--- src/rtl/mc_ctrl_pkg.sv ---
// rtl/mc_ctrl_pkg.sv - shared encodings for the multicycle MIPS controller
// Purpose: state encodings, opcode/funct constants, ALU/npc/wb/reg_dst codes
//          and the instruction class used between decoder and FSM.
// Ports:   none (package).
package mc_ctrl_pkg;

  typedef enum logic [2:0] {
    S_IF   = 3'd0,
    S_ID   = 3'd1,
    S_EX   = 3'd2,
    S_MEM  = 3'd3,
    S_WB   = 3'd4,
    S_TRAP = 3'd5
  } state_t;

  localparam logic [5:0] OP_R    = 6'b000000;
  localparam logic [5:0] OP_ORI  = 6'b001101;
  localparam logic [5:0] OP_ADDI = 6'b001000;
  localparam logic [5:0] OP_LUI  = 6'b001111;
  localparam logic [5:0] OP_LW   = 6'b100011;
  localparam logic [5:0] OP_SW   = 6'b101011;
  localparam logic [5:0] OP_BEQ  = 6'b000100;
  localparam logic [5:0] OP_BNE  = 6'b000101;
  localparam logic [5:0] OP_J    = 6'b000010;
  localparam logic [5:0] OP_JAL  = 6'b000011;

  localparam logic [5:0] FUNCT_JR = 6'b001000;

  localparam logic [2:0] ALU_ADD   = 3'd0;
  localparam logic [2:0] ALU_SUB   = 3'd1;
  localparam logic [2:0] ALU_OR    = 3'd2;
  localparam logic [2:0] ALU_FUNCT = 3'd3;
  localparam logic [2:0] ALU_LUI   = 3'd4;

  localparam logic [2:0] NPC_PC4  = 3'd0;
  localparam logic [2:0] NPC_BR   = 3'd1;
  localparam logic [2:0] NPC_JUMP = 3'd2;
  localparam logic [2:0] NPC_RS   = 3'd3;
  localparam logic [2:0] NPC_TRAP = 3'd4;

  localparam logic [1:0] WB_ALU = 2'd0;
  localparam logic [1:0] WB_MEM = 2'd1;
  localparam logic [1:0] WB_PC4 = 2'd2;

  localparam logic [1:0] RD_RD = 2'd0;
  localparam logic [1:0] RD_RT = 2'd1;
  localparam logic [1:0] RD_RA = 2'd2;

  typedef enum logic [3:0] {
    C_R, C_JR, C_ORI, C_ADDI, C_LUI, C_LW, C_SW,
    C_BEQ, C_BNE, C_J, C_JAL, C_ILL
  } iclass_t;

endpackage

--- src/rtl/mc_ctrl_decode.sv ---
// rtl/mc_ctrl_decode.sv - opcode/funct classifier for the multicycle controller
// Purpose: map the IR opcode/funct fields to an instruction class.
// Ports:   i_opcode/i_funct - IR fields; o_class - instruction class;
//          o_illegal - opcode not recognised.
module mc_ctrl_decode
  import mc_ctrl_pkg::*;
(
  input  logic [5:0] i_opcode,
  input  logic [5:0] i_funct,
  output iclass_t    o_class,
  output logic       o_illegal
);

  always_comb begin
    o_class = C_ILL;
    case (i_opcode)
      OP_R:    o_class = (i_funct == FUNCT_JR) ? C_JR : C_R;
      OP_ORI:  o_class = C_ORI;
      OP_ADDI: o_class = C_ADDI;
      OP_LUI:  o_class = C_LUI;
      OP_LW:   o_class = C_LW;
      OP_SW:   o_class = C_SW;
      OP_BEQ:  o_class = C_BEQ;
      OP_BNE:  o_class = C_BNE;
      OP_J:    o_class = C_J;
      OP_JAL:  o_class = C_JAL;
      default: o_class = C_ILL;
    endcase
  end

  assign o_illegal = (o_class == C_ILL);

endmodule

--- src/rtl/mc_ctrl_hs.sv ---
// rtl/mc_ctrl_hs.sv - multicycle MIPS control FSM with memory ready handshake
// Purpose: sequences IF/ID/EX/MEM/WB/TRAP and drives datapath controls.
// Ports:   clk/rst - clock, async active-high reset; opcode/funct - IR fields;
//          alu_zero - ALU zero flag; mem_ready - memory access completes;
//          ir_write, pc_write_en, reg_write_en, reg_dst, wb_sel, ext_sign,
//          alu_src, alu_op, mem_read_en, mem_write_en, npc_src - datapath
//          controls; illegal - in TRAP; retire - instruction completes;
//          state_o - current state.
module mc_ctrl_hs
  import mc_ctrl_pkg::*;
#(
  parameter int MEM_HS  = 1,
  parameter int TRAP_EN = 1,
  parameter int ALUOP_W = 3
) (
  input  logic               clk,
  input  logic               rst,
  input  logic [5:0]         opcode,
  input  logic [5:0]         funct,
  input  logic               alu_zero,
  input  logic               mem_ready,
  output logic               ir_write,
  output logic               pc_write_en,
  output logic               reg_write_en,
  output logic [1:0]         reg_dst,
  output logic [1:0]         wb_sel,
  output logic               ext_sign,
  output logic               alu_src,
  output logic [ALUOP_W-1:0] alu_op,
  output logic               mem_read_en,
  output logic               mem_write_en,
  output logic [2:0]         npc_src,
  output logic               illegal,
  output logic               retire,
  output logic [2:0]         state_o
);

  state_t     r_state;
  state_t     w_next;
  iclass_t    w_class;
  logic       w_illegal;
  logic       w_ready;
  logic [2:0] w_alu_op;

  // Without the handshake every access completes in one cycle.
  assign w_ready = (MEM_HS != 0) ? mem_ready : 1'b1;

  mc_ctrl_decode u_decode (
    .i_opcode  (opcode),
    .i_funct   (funct),
    .o_class   (w_class),
    .o_illegal (w_illegal)
  );

  always_ff @(posedge clk or posedge rst) begin
    if (rst) r_state <= S_IF;
    else     r_state <= w_next;
  end

  always_comb begin
    w_next       = S_IF;
    ir_write     = 1'b0;
    pc_write_en  = 1'b0;
    reg_write_en = 1'b0;
    reg_dst      = RD_RD;
    wb_sel       = WB_ALU;
    ext_sign     = 1'b0;
    alu_src      = 1'b0;
    w_alu_op     = ALU_ADD;
    mem_read_en  = 1'b0;
    mem_write_en = 1'b0;
    npc_src      = NPC_PC4;
    illegal      = 1'b0;
    case (r_state)
      S_IF: begin
        mem_read_en = 1'b1;
        ir_write    = w_ready;
        w_next      = w_ready ? S_ID : S_IF;
      end
      S_ID: begin
        w_next = (w_illegal && (TRAP_EN != 0)) ? S_TRAP : S_EX;
      end
      S_EX: begin
        case (w_class)
          C_R: begin
            w_alu_op = ALU_FUNCT;
            w_next   = S_WB;
          end
          C_JR: begin
            pc_write_en = 1'b1;
            npc_src     = NPC_RS;
          end
          C_ORI: begin
            alu_src  = 1'b1;
            w_alu_op = ALU_OR;
            w_next   = S_WB;
          end
          C_ADDI: begin
            alu_src  = 1'b1;
            ext_sign = 1'b1;
            w_alu_op = ALU_ADD;
            w_next   = S_WB;
          end
          C_LUI: begin
            alu_src  = 1'b1;
            w_alu_op = ALU_LUI;
            w_next   = S_WB;
          end
          C_LW, C_SW: begin
            alu_src  = 1'b1;
            ext_sign = 1'b1;
            w_alu_op = ALU_ADD;
            w_next   = S_MEM;
          end
          C_BEQ, C_BNE: begin
            w_alu_op    = ALU_SUB;
            ext_sign    = 1'b1;
            pc_write_en = 1'b1;
            // Taken when the zero flag matches the branch sense.
            npc_src     = (alu_zero == (w_class == C_BEQ)) ? NPC_BR : NPC_PC4;
          end
          C_J: begin
            pc_write_en = 1'b1;
            npc_src     = NPC_JUMP;
          end
          C_JAL: begin
            pc_write_en  = 1'b1;
            npc_src      = NPC_JUMP;
            reg_write_en = 1'b1;
            reg_dst      = RD_RA;
            wb_sel       = WB_PC4;
          end
          default: begin
            // Unknown opcode when traps are disabled: retire as a NOP.
            pc_write_en = 1'b1;
            npc_src     = NPC_PC4;
          end
        endcase
      end
      S_MEM: begin
        if (w_class == C_LW) begin
          mem_read_en = 1'b1;
          w_next      = w_ready ? S_WB : S_MEM;
        end else if (w_class == C_SW) begin
          mem_write_en = 1'b1;
          pc_write_en  = w_ready;
          w_next       = w_ready ? S_IF : S_MEM;
        end
      end
      S_WB: begin
        reg_write_en = 1'b1;
        pc_write_en  = 1'b1;
        case (w_class)
          C_LW: begin
            reg_dst = RD_RT;
            wb_sel  = WB_MEM;
          end
          C_ORI, C_ADDI, C_LUI: reg_dst = RD_RT;
          default:              reg_dst = RD_RD;
        endcase
      end
      S_TRAP: begin
        illegal     = 1'b1;
        pc_write_en = 1'b1;
        npc_src     = NPC_TRAP;
      end
      default: w_next = S_IF;
    endcase
  end

  assign alu_op  = ALUOP_W'(w_alu_op);
  assign retire  = pc_write_en;
  assign state_o = r_state;

endmodule

--- config.mk ---
export PLATFORM = ihp-sg13g2
export DESIGN_NAME = mc_ctrl_hs
export DESIGN_NICKNAME = d
export VERILOG_FILES = /design/src/rtl/mc_ctrl_pkg.sv /design/src/rtl/mc_ctrl_decode.sv /design/src/rtl/mc_ctrl_hs.sv
export SDC_FILE = /design/constraint.sdc
export NUM_CORES = 1
export LEC_CHECK = 0
export BUFFER_PORTS_ARGS = -buffer_cell sg13g2_buf_2
export CAP_MARGIN = 20
export CORE_AREA = 24 24 87 90
export DETAILED_ROUTE_END_ITERATION = 12
export DIE_AREA = 0 0 111 114
export GPL_ROUTABILITY_DRIVEN = 1
export SKIP_CTS_REPAIR_TIMING = 1
export SLEW_MARGIN = 0
export SYNTH_ARGS = -nofsm -noshare
export SYNTH_HDL_FRONTEND = slang
export SYNTH_SLANG_ARGS = --single-unit
--- constraint.sdc ---
create_clock -name clk -period 3.2 [get_ports clk]
set_clock_uncertainty 0.2 [all_clocks]
set_input_delay 0.48 -clock clk [delete_from_list [all_inputs] [get_ports clk]]
set_output_delay 0.48 -clock clk [all_outputs]
set_load 0.02 [all_outputs]
==> metrics, run 1 <==
IO Count 38; #FFs+latches synth 3; DRT iter0 DRCs a little over 60; Startpoint Class input port; delay-heaviest family, CP simple AND/OR/NAND/NOR gates; largest family of logic cells by synthesized area simple AND/OR/NAND/NOR gates; critical path's largest stage delay between 0.2 and 0.3 ns; max_slew headroom 0.8973; CTS buffer count 3; IO buf count 37; Unique masters post-synth 29; WP buf/inv 3; Placer Congestion approximately 0.54; Lkg Pwr between 150 and 200 nW; Critical Path AT 1.43 ns; Synth top area share 0.1392; Synth Net Count 112; worst-path maximum fanout 8; syn avg cell area approximately 11 um2; worst skew pair latency 0.13 ns; max FFs per register 3; post-synthesis mux area share 0.01718; xor and xnor fraction of the mapped netlist area 0.01375; n_diodes 0; initial antenna violation count 0; CTS root buf buf_2; Power Density 196.6 mW/mm2; area of the die between 0.01 and 0.015 mm2; vias in the first global route 840; routed vias about 800; share of post-route cells with drive strength above 1 0.3088; Tap Cells 0; router iterations before antenna repair 4; crit end category output pin; Max Cap Viol 0; Metal3 wire length around 1.6 mm; crit-path most repeated cell buf_2; CTS Buffer Depth 2; RSZ-0062 raised after global routing false; worst path required time about 2.5 ns; post-detail-place hpwl ~3 mm; TritonCTS clock tree done; wire per inst roughly 25 um; Routed Antenna Nets 0; CP max stage cell nor4_1; Metal4 wire length ~29 um; Top Layer Used Metal4; die width about 110 um; Reg clk slew, reported paths ~0.030 ns; Core ar. around 0.0038 mm2; final wirelength 3.464 mm; Hold Crit Class flop to flop; Util after Layout 0.3659; Max Slew Vio Count 0; Synth Instances 96; maximum clock rate about 470 MHz; cell with the most instances after synthesis o21ai_1; DR vias/cell slightly below 6; crit path cell chain buf_2, buf_1, nand2b_1, nor4_1, a22oi_1, o21ai_1, buf_2; Die H about 110 um; max-fanout violation count 0; largest net degree at the start of global routing 9; outcome complete, no violations; final hold violation count 0; Final Cell Area around 0.0014 mm2; DP Area 0.001359 mm2; Most used DFF post-synth dfrbpq_1; worst slew pin tran about 0.26 ns; TritonCTS Sinks 3; Peak VDD IR roughly 0.00051 V; compound-gate portion of the synthesized area 0.2182; Initial Util 0.2777; first-pass GRT wire length about 5.5 mm; row count 16; Synth-to-Final Area Change 31.79%; synthesized area 0.001056 mm2; H-Tree Depth 1; Area contributors post-synth dfrbpq_1 14%, o21ai_1 7.7%, a21oi_1 6.9%; # DRC 0; gr usage total 0.03895; WL Metal2 1.874 mm; sequential share of the synthesized area 0.1392; simple-gate area share of the yosys netlist 0.5035; Tmin final between 2 and 2.5 ns; total negative setup slack 0 ns; warnings from Yosys 1; critical setup path kind input port to output pin; Setup violations, final 0; Post-synth top cells 9 x o21ai_1, 8 x a21oi_1, 7 x inv_1; total gr overflow 0; post-synth top area cell dfrbpq_1; Layout Nets 153; part of the cycle the worst path needs 0.6605
-- area by class of cell --
class / instances / area, um2
clock inverters: 1 / 5.443
inverters: 7 / 38.10
repair buffers: 43 / 379.2
multi-input cells: 79 / 794.7
fillers: 275 / 2411
clock buffers: 3 / 27.22
flip-flops and latches: 3 / 147.0
-- worst register-to-register path, stage delays in order, from the launching register on --
cell and delay (ns):
dfrbpq_1 0.23, buf_1 0.17, nor2b_1 0.18, and2_1 0.14, nand4_1 0.12, o21ai_1 0.07
-- cell families after synthesis --
logic type      count (synthesis)
simple gates                   54
compound gates                 23
buf+inv                        14
flops                           3
xor+xnor                        1
mux                             1
-- per-stage QoR --
step	cells	worst slack (ns)	hold WS [ns]	power, mW
floorplan	96	1.029	0.2203	0.1833
global placement	132	1.110	0.2185	0.2427
detailed placement	132	1.095	0.2031	0.2436
CTS	136	1.088	0.2149	0.2756
global route	136	0.9520	0.2566	0.2960
finish	136	1.086	0.2235	0.2736
-- layout by cell type (no fill, tap or decap) --
cell      synthesis  final
nor3_2            1      1
or4_1             1      1
nand2_1           5      5
nor2b_1           2      2
o21ai_1           9      9
and2_1            5      5
nand4_1           1      1
nand2b_1          5      5
buf_1             4      6
nor4_1            4      4
nor2_1            6      6
a221oi_1          2      2
nor3_1            6      6
buf_2             1     40
nor4_2            1      1
a21oi_1           8      8
and4_1            1      1
a22oi_1           2      2
dfrbpq_1          3      3
and3_1            2      2
a21o_1            2      2
mux2_1            1      1
nand3b_1          4      4
xor2_1            1      1
nand3_1           5      5
or2_1             5      5
inv_1             7      8
-- final timing paths --
kind | start | to | slack, ns | cells after the start
max | opcode[2] | pc_write_en | 1.09 | 7
min | state_o[0] | state_o[2] | 0.22 | 2
max reg2reg | state_o[0] | state_o[2] | 1.97 | 5
min reg2reg | state_o[0] | state_o[2] | 0.22 | 2
max in group asynchronous | rst | state_o[1] | 2.39 | 2
min in group asynchronous | rst | state_o[2] | 0.39 | 2
-- power by group --
| part | internal, mW | total [mW] | switching [mW] |
|---|---|---|---|
| Clock | 0.0192 | 0.0303 | 0.0110 |
| Combinational | 0.0660 | 0.168 | 0.102 |
| Sequential | 0.0687 | 0.0755 | 0.00673 |
| Total | 0.154 | 0.274 | 0.120 |
-- routing by layer --
| metal | global-route usage | vias to the layer above |
|---|---|---|
| Metal5 | 0 | - |
| Metal4 | 0 | 0 |
| Metal3 | 0.06024 | 9 |
| Metal2 | 0.1010 | 376 |
| Metal1 | - | 423 |
Power figures use the tool's default switching activity.
==> inputs of run 2 (changes only) <==
clock period = 2 ns   (was 3.2 ns; I/O delays follow)
==> run 2 against run 1 <==
Effect of this change: cell count increased by 0.74%; highest routed layer unchanged; combinational power is 60% higher; clock-buffer cell count unchanged; routed wire length grew 3.1%; largest power group unchanged.
==> metrics, run 2 (synthesized netlist as in run 1, its figures left out) <==
n_diodes 0 (unchanged); CTS buffer count 3 (unchanged); final wirelength 3.572 mm (+3.1%); IO buf count 37 (unchanged); Hold Crit Class input port to asynchronous set/reset pin; most common cell after layout, fill and taps aside buf_2; vias in the first global route 823 (-2.0%); outcome complete, no violations; row count 16 (unchanged); gr usage total 0.03952 (+0.0005752); TritonCTS Sinks 3 (unchanged); Lkg Pwr 153.6 nW (+0.59%); largest net degree at the start of global routing 9 (unchanged); max FFs per register 3 (unchanged); Core ar. 0.003803 mm2 (unchanged); share of post-route cells with drive strength above 1 0.3066 (-0.002254); crit path cell chain buf_2, buf_1, nand2b_1, nor4_1, a22oi_1, o21ai_1, buf_2; initial antenna violation count 0 (unchanged); Tmin final around 1.7 ns; DR vias/cell 6.109 (+2.8%); final hold violation count 0 (unchanged); Initial Util 0.2777 (unchanged); FF-to-FF path depth 5 (unchanged); crit-path most repeated cell buf_2; Placer Congestion 0.5367 (-0.26%); Peak VDD IR 0.001033 V (+100%); maximum clock rate 584.3 MHz; CTS Buffer Depth 2 (unchanged); worst skew pair latency 0.13 ns (about the same); worst slew pin tran 0.2493 ns (-0.008148 ns); area of the die 0.01265 mm2 (unchanged); worst-path maximum fanout 5 (-3); CTS root buf buf_2; Max Cap Viol 0 (unchanged); die width 111 um (unchanged); Setup violations, final 0 (unchanged); Power Density 313.8 mW/mm2 (+60%); Layout Nets 154 (+0.65%); max_slew headroom 0.9006 (+0.003250); RR Endpoint state_o[2]; Tap Cells 0 (unchanged); part of the cycle the worst path needs 0.8557; setup slack, reg-to-reg 0.79 ns (-1.18 ns); r2r startpoint state_o[0]; router iterations before antenna repair 4 (unchanged); total gr overflow 0 (unchanged); IO Count 38 (unchanged); Max Slew Vio Count 0 (unchanged); Filler cells 265 (-3.6%); critical path's largest stage delay 0.27 ns (+0.02 ns); TritonCTS clock tree done; Util after Layout 0.3678 (+0.001909); wire per inst 26.07 um (+2.4%); first-pass GRT wire length 5.472 mm (-0.78%); H-Tree Depth 1 (unchanged); routed vias 837 (+3.6%); worst path required time 1.50 ns (-1.02 ns); Synth-to-Final Area Change 32.47%; Die H 114 um (unchanged); Critical Path AT 1.21 ns (-0.22 ns); critical setup path kind input port to output pin; total negative setup slack 0 ns (unchanged); Reg clk slew, reported paths 0.03 ns (about the same); Startpoint Class input port; DRT iter0 DRCs 86 (+39%); max-fanout violation count 0 (unchanged); crit end category output pin; Routed Antenna Nets 0 (unchanged); CP max stage cell nor4_1; RSZ-0062 raised after global routing false; most frequent cells in the layout 40 x buf_2, 9 x o21ai_1, 8 x inv_1, 8 x a21oi_1, 7 x buf_1; # DRC 0 (unchanged); post-detail-place hpwl 3.043 mm (+2.0%)
run 2: cell types whose count changed in the layout (fill, tap and decap cells not counted), sizes merged:
| cell | before | now |
|---|---|---|
| buf | 46 | 47 |
run 2: report_power, final:
part           internal [mW]  total (mW)  switching [mW]
logic                  0.106       0.269           0.163
registers              0.110       0.120          0.0104
clock network         0.0307      0.0502          0.0193
run 2: worst max-delay path, delay by kind of cell:
kind / cells / cell delay, ns
AO/OA/AOI/OAI: 2 / 0.19
AND/OR/NAND/NOR: 2 / 0.41
buffers and inverters: 3 / 0.31
run 2: layout make-up:
class	instances	area (um2)	share of cell area
multi-input combinational	79	794.7	0.5681
timing repair buffer	44	386.5	0.2763
sequential	3	147.0	0.1051
clock buffer	3	27.22	0.01946
clock inverter	1	5.443	0.003891
inverter	7	38.10	0.02724
run 2: how the worst max path moves through the flow:
stage | endpoint | slack, ns | from
after floorplan | retire | 0.19 | opcode[0]
after global routing | pc_write_en | 0.19 | opcode[2]
after CTS | pc_write_en | 0.30 | opcode[2]
after global placement | pc_write_en | 0.32 | opcode[2]
after detailed placement | pc_write_en | 0.31 | opcode[2]
final | retire | 0.29 | opcode[2]
run 2: stage by stage:
step | setup WS [ns] | hold slack, ns | power (mW) | cells | instance area [um2]
6_report | 0.2887 | 0.2040 | 0.4390 | 137 | 1399
5_1_grt | 0.1944 | 0.2161 | 0.4766 | 137 | 1399
4_1_cts | 0.3001 | 0.2016 | 0.4431 | 137 | 1399
3_5_place_dp | 0.3065 | 0.2079 | 0.3901 | 133 | 1366
3_3_place_gp | 0.3171 | 0.2098 | 0.3872 | 133 | 1366
2_1_floorplan | 0.1888 | 0.2203 | 0.2933 | 96 | 1056
run 2: routing by layer:
metal,wire (um),vias to the layer above,track usage
Metal1,-,425,-
Metal5,0,-,0
Metal2,1921,392,0.1080
Metal4,99,0,0
Metal3,1551,20,0.05712
==> inputs of run 3 (changes only) <==
CORE_AREA = 30 30 93 96   (was 24 24 87 90)
DIE_AREA = 0 0 123 126   (was 0 0 111 114)
==> run 3 against run 2 <==
Effect of this change: routed wire length increased by 1.9%; combinational power about the same; cell count unchanged; first-iteration DRC count decreased by 76%; maximum frequency increased by 3.4%; worst hold slack improved by 0.0095 ns; largest power group unchanged.
==> metrics, run 3 (synthesized netlist as in run 1, its figures left out) <==
outcome complete, no violations; DP Worst Slack 0.3544 ns (+0.04794 ns); crit end category output pin; worst slew pin tran 0.2645 ns (+0.01518 ns); total power 443.0 uW (+0.91%); IO buf count 37 (unchanged); Tmin final 1.654 ns (-0.05703 ns); crit path launch funct[4]; gr usage total 0.03118 (-0.008340); # DRC 0 (unchanged); Tap Cells 0 (unchanged); Max Cap Viol 0 (unchanged); H-Tree Depth 1 (unchanged); Setup violations, final 0 (unchanged); FF-to-FF path depth 5 (unchanged); placed cell count 133 (unchanged); worst path required time 1.50 ns (about the same); area of the die 0.01550 mm2 (+22%); max-fanout violation count 0 (unchanged); worst-path maximum fanout 5 (unchanged); Die H 126 um (+11%); setup slack, reg-to-reg 0.80 ns (about the same); Core ar. 0.004010 mm2 (+5.4%); Startpoint Class input port; n_diodes 0 (unchanged); initial antenna violation count 0 (unchanged); Peak VDD IR 0.0006763 V (-35%); Cell Count, Final, Fillers Out 137 (unchanged); maximum clock rate 604.5 MHz (+3.4%); DP Area 0.001366 mm2 (unchanged); Min Hold Slack 0.2134 ns (+0.009491 ns); critical setup path kind input port to output pin; Max Slew Vio Count 0 (unchanged); routed vias 822 (-1.8%); max_slew headroom 0.8945 (-0.006054); RR Endpoint state_o[2]; router iterations before antenna repair 4 (unchanged); Routed Antenna Nets 0 (unchanged); CTS Buffer Depth 2 (unchanged); Synth-to-Final Area Change 32.47% (unchanged); first-pass GRT wire length 5.428 mm (-0.80%); worst setup path end npc_src[0]; Critical Path AT 1.15 ns (-0.06 ns); final wirelength 3.641 mm (+1.9%); share of post-route cells with drive strength above 1 0.3066 (unchanged); IO Count 38 (unchanged); Filler cells 286 (+7.9%); Worst Setup Slack, final 0.3457 ns (+0.05704 ns); most common cell after layout, fill and taps aside buf_2; Reg clk slew, reported paths 0.03 ns (about the same); max FFs per register 3 (unchanged); TritonCTS clock tree done; Power Density 316.7 mW/mm2 (+0.91%); post-detail-place hpwl 3.201 mm (+5.2%); DR vias/cell 6.000 (-1.8%); part of the cycle the worst path needs 0.8271 (-0.02852); total negative setup slack 0 ns (unchanged); Initial Util 0.2633 (-0.01432); RSZ-0062 raised after global routing false; most frequent cells in the layout 40 x buf_2, 9 x o21ai_1, 8 x inv_1, 8 x a21oi_1, 7 x buf_1; r2r startpoint state_o[0]; wire per inst 26.58 um (+1.9%); final hold violation count 0 (unchanged); die width 123 um (+11%); Lkg Pwr 165.5 nW (+7.7%); Placer Congestion 0.5543 (+3.3%); total gr overflow 0 (unchanged); Final Cell Area 0.001399 mm2 (unchanged); CTS buffer count 3 (unchanged); Util after Layout 0.3489 (-0.01898); CTS root buf buf_2; Hold Crit Class input port to asynchronous set/reset pin; vias in the first global route 839 (+1.9%); worst skew pair latency 0.14 ns (about the same); largest net degree at the start of global routing 9 (unchanged); TritonCTS Sinks 3 (unchanged); row count 17 (+1); Layout Nets 154 (unchanged); DRT iter0 DRCs 21 (-76%)
==> run 3: critical path: stages <==
cell,delay (ns)
buf_2,0.06
nor4_2,0.13
nand3b_1,0.23
o21ai_1,0.14
and4_1,0.18
buf_2,0.11
==> run 3: power by group <==
group	internal, mW	total [mW]	switching, mW
Sequential	0.110	0.123	0.0127
Clock	0.0307	0.0510	0.0201
Combinational	0.106	0.269	0.163
Total	0.247	0.443	0.196
==> run 3: layer usage <==
metal	vias to the layer above	wire length, um	share of wire	global-route usage
Metal1	424	-	-	-
Metal2	381	1665	0.46	0.06513
Metal3	15	1932	0.53	0.05988
Metal4	2	38	0.010	0
Metal5	-	4	0.0011	0
==> run 3: layout make-up <==
class / instances / area, um2 / share of cell area
flip-flops and latches: 3 / 147.0 / 0.1051
inverters: 7 / 38.10 / 0.02724
clock buffers: 3 / 27.22 / 0.01946
repair buffers: 44 / 386.5 / 0.2763
clock inverters: 1 / 5.443 / 0.003891
multi-input cells: 79 / 794.7 / 0.5681
==> run 3: worst min-delay path by stage <==
stage	endpoint	slack [ns]	depth (start not counted)
3_5_place_dp	state_o[2]	0.22	2
5_1_grt	state_o[0]	0.22	2
4_1_cts	state_o[2]	0.22	2
3_3_place_gp	state_o[2]	0.24	2
2_1_floorplan	state_o[0]	0.22	1
6_report	state_o[2]	0.21	2
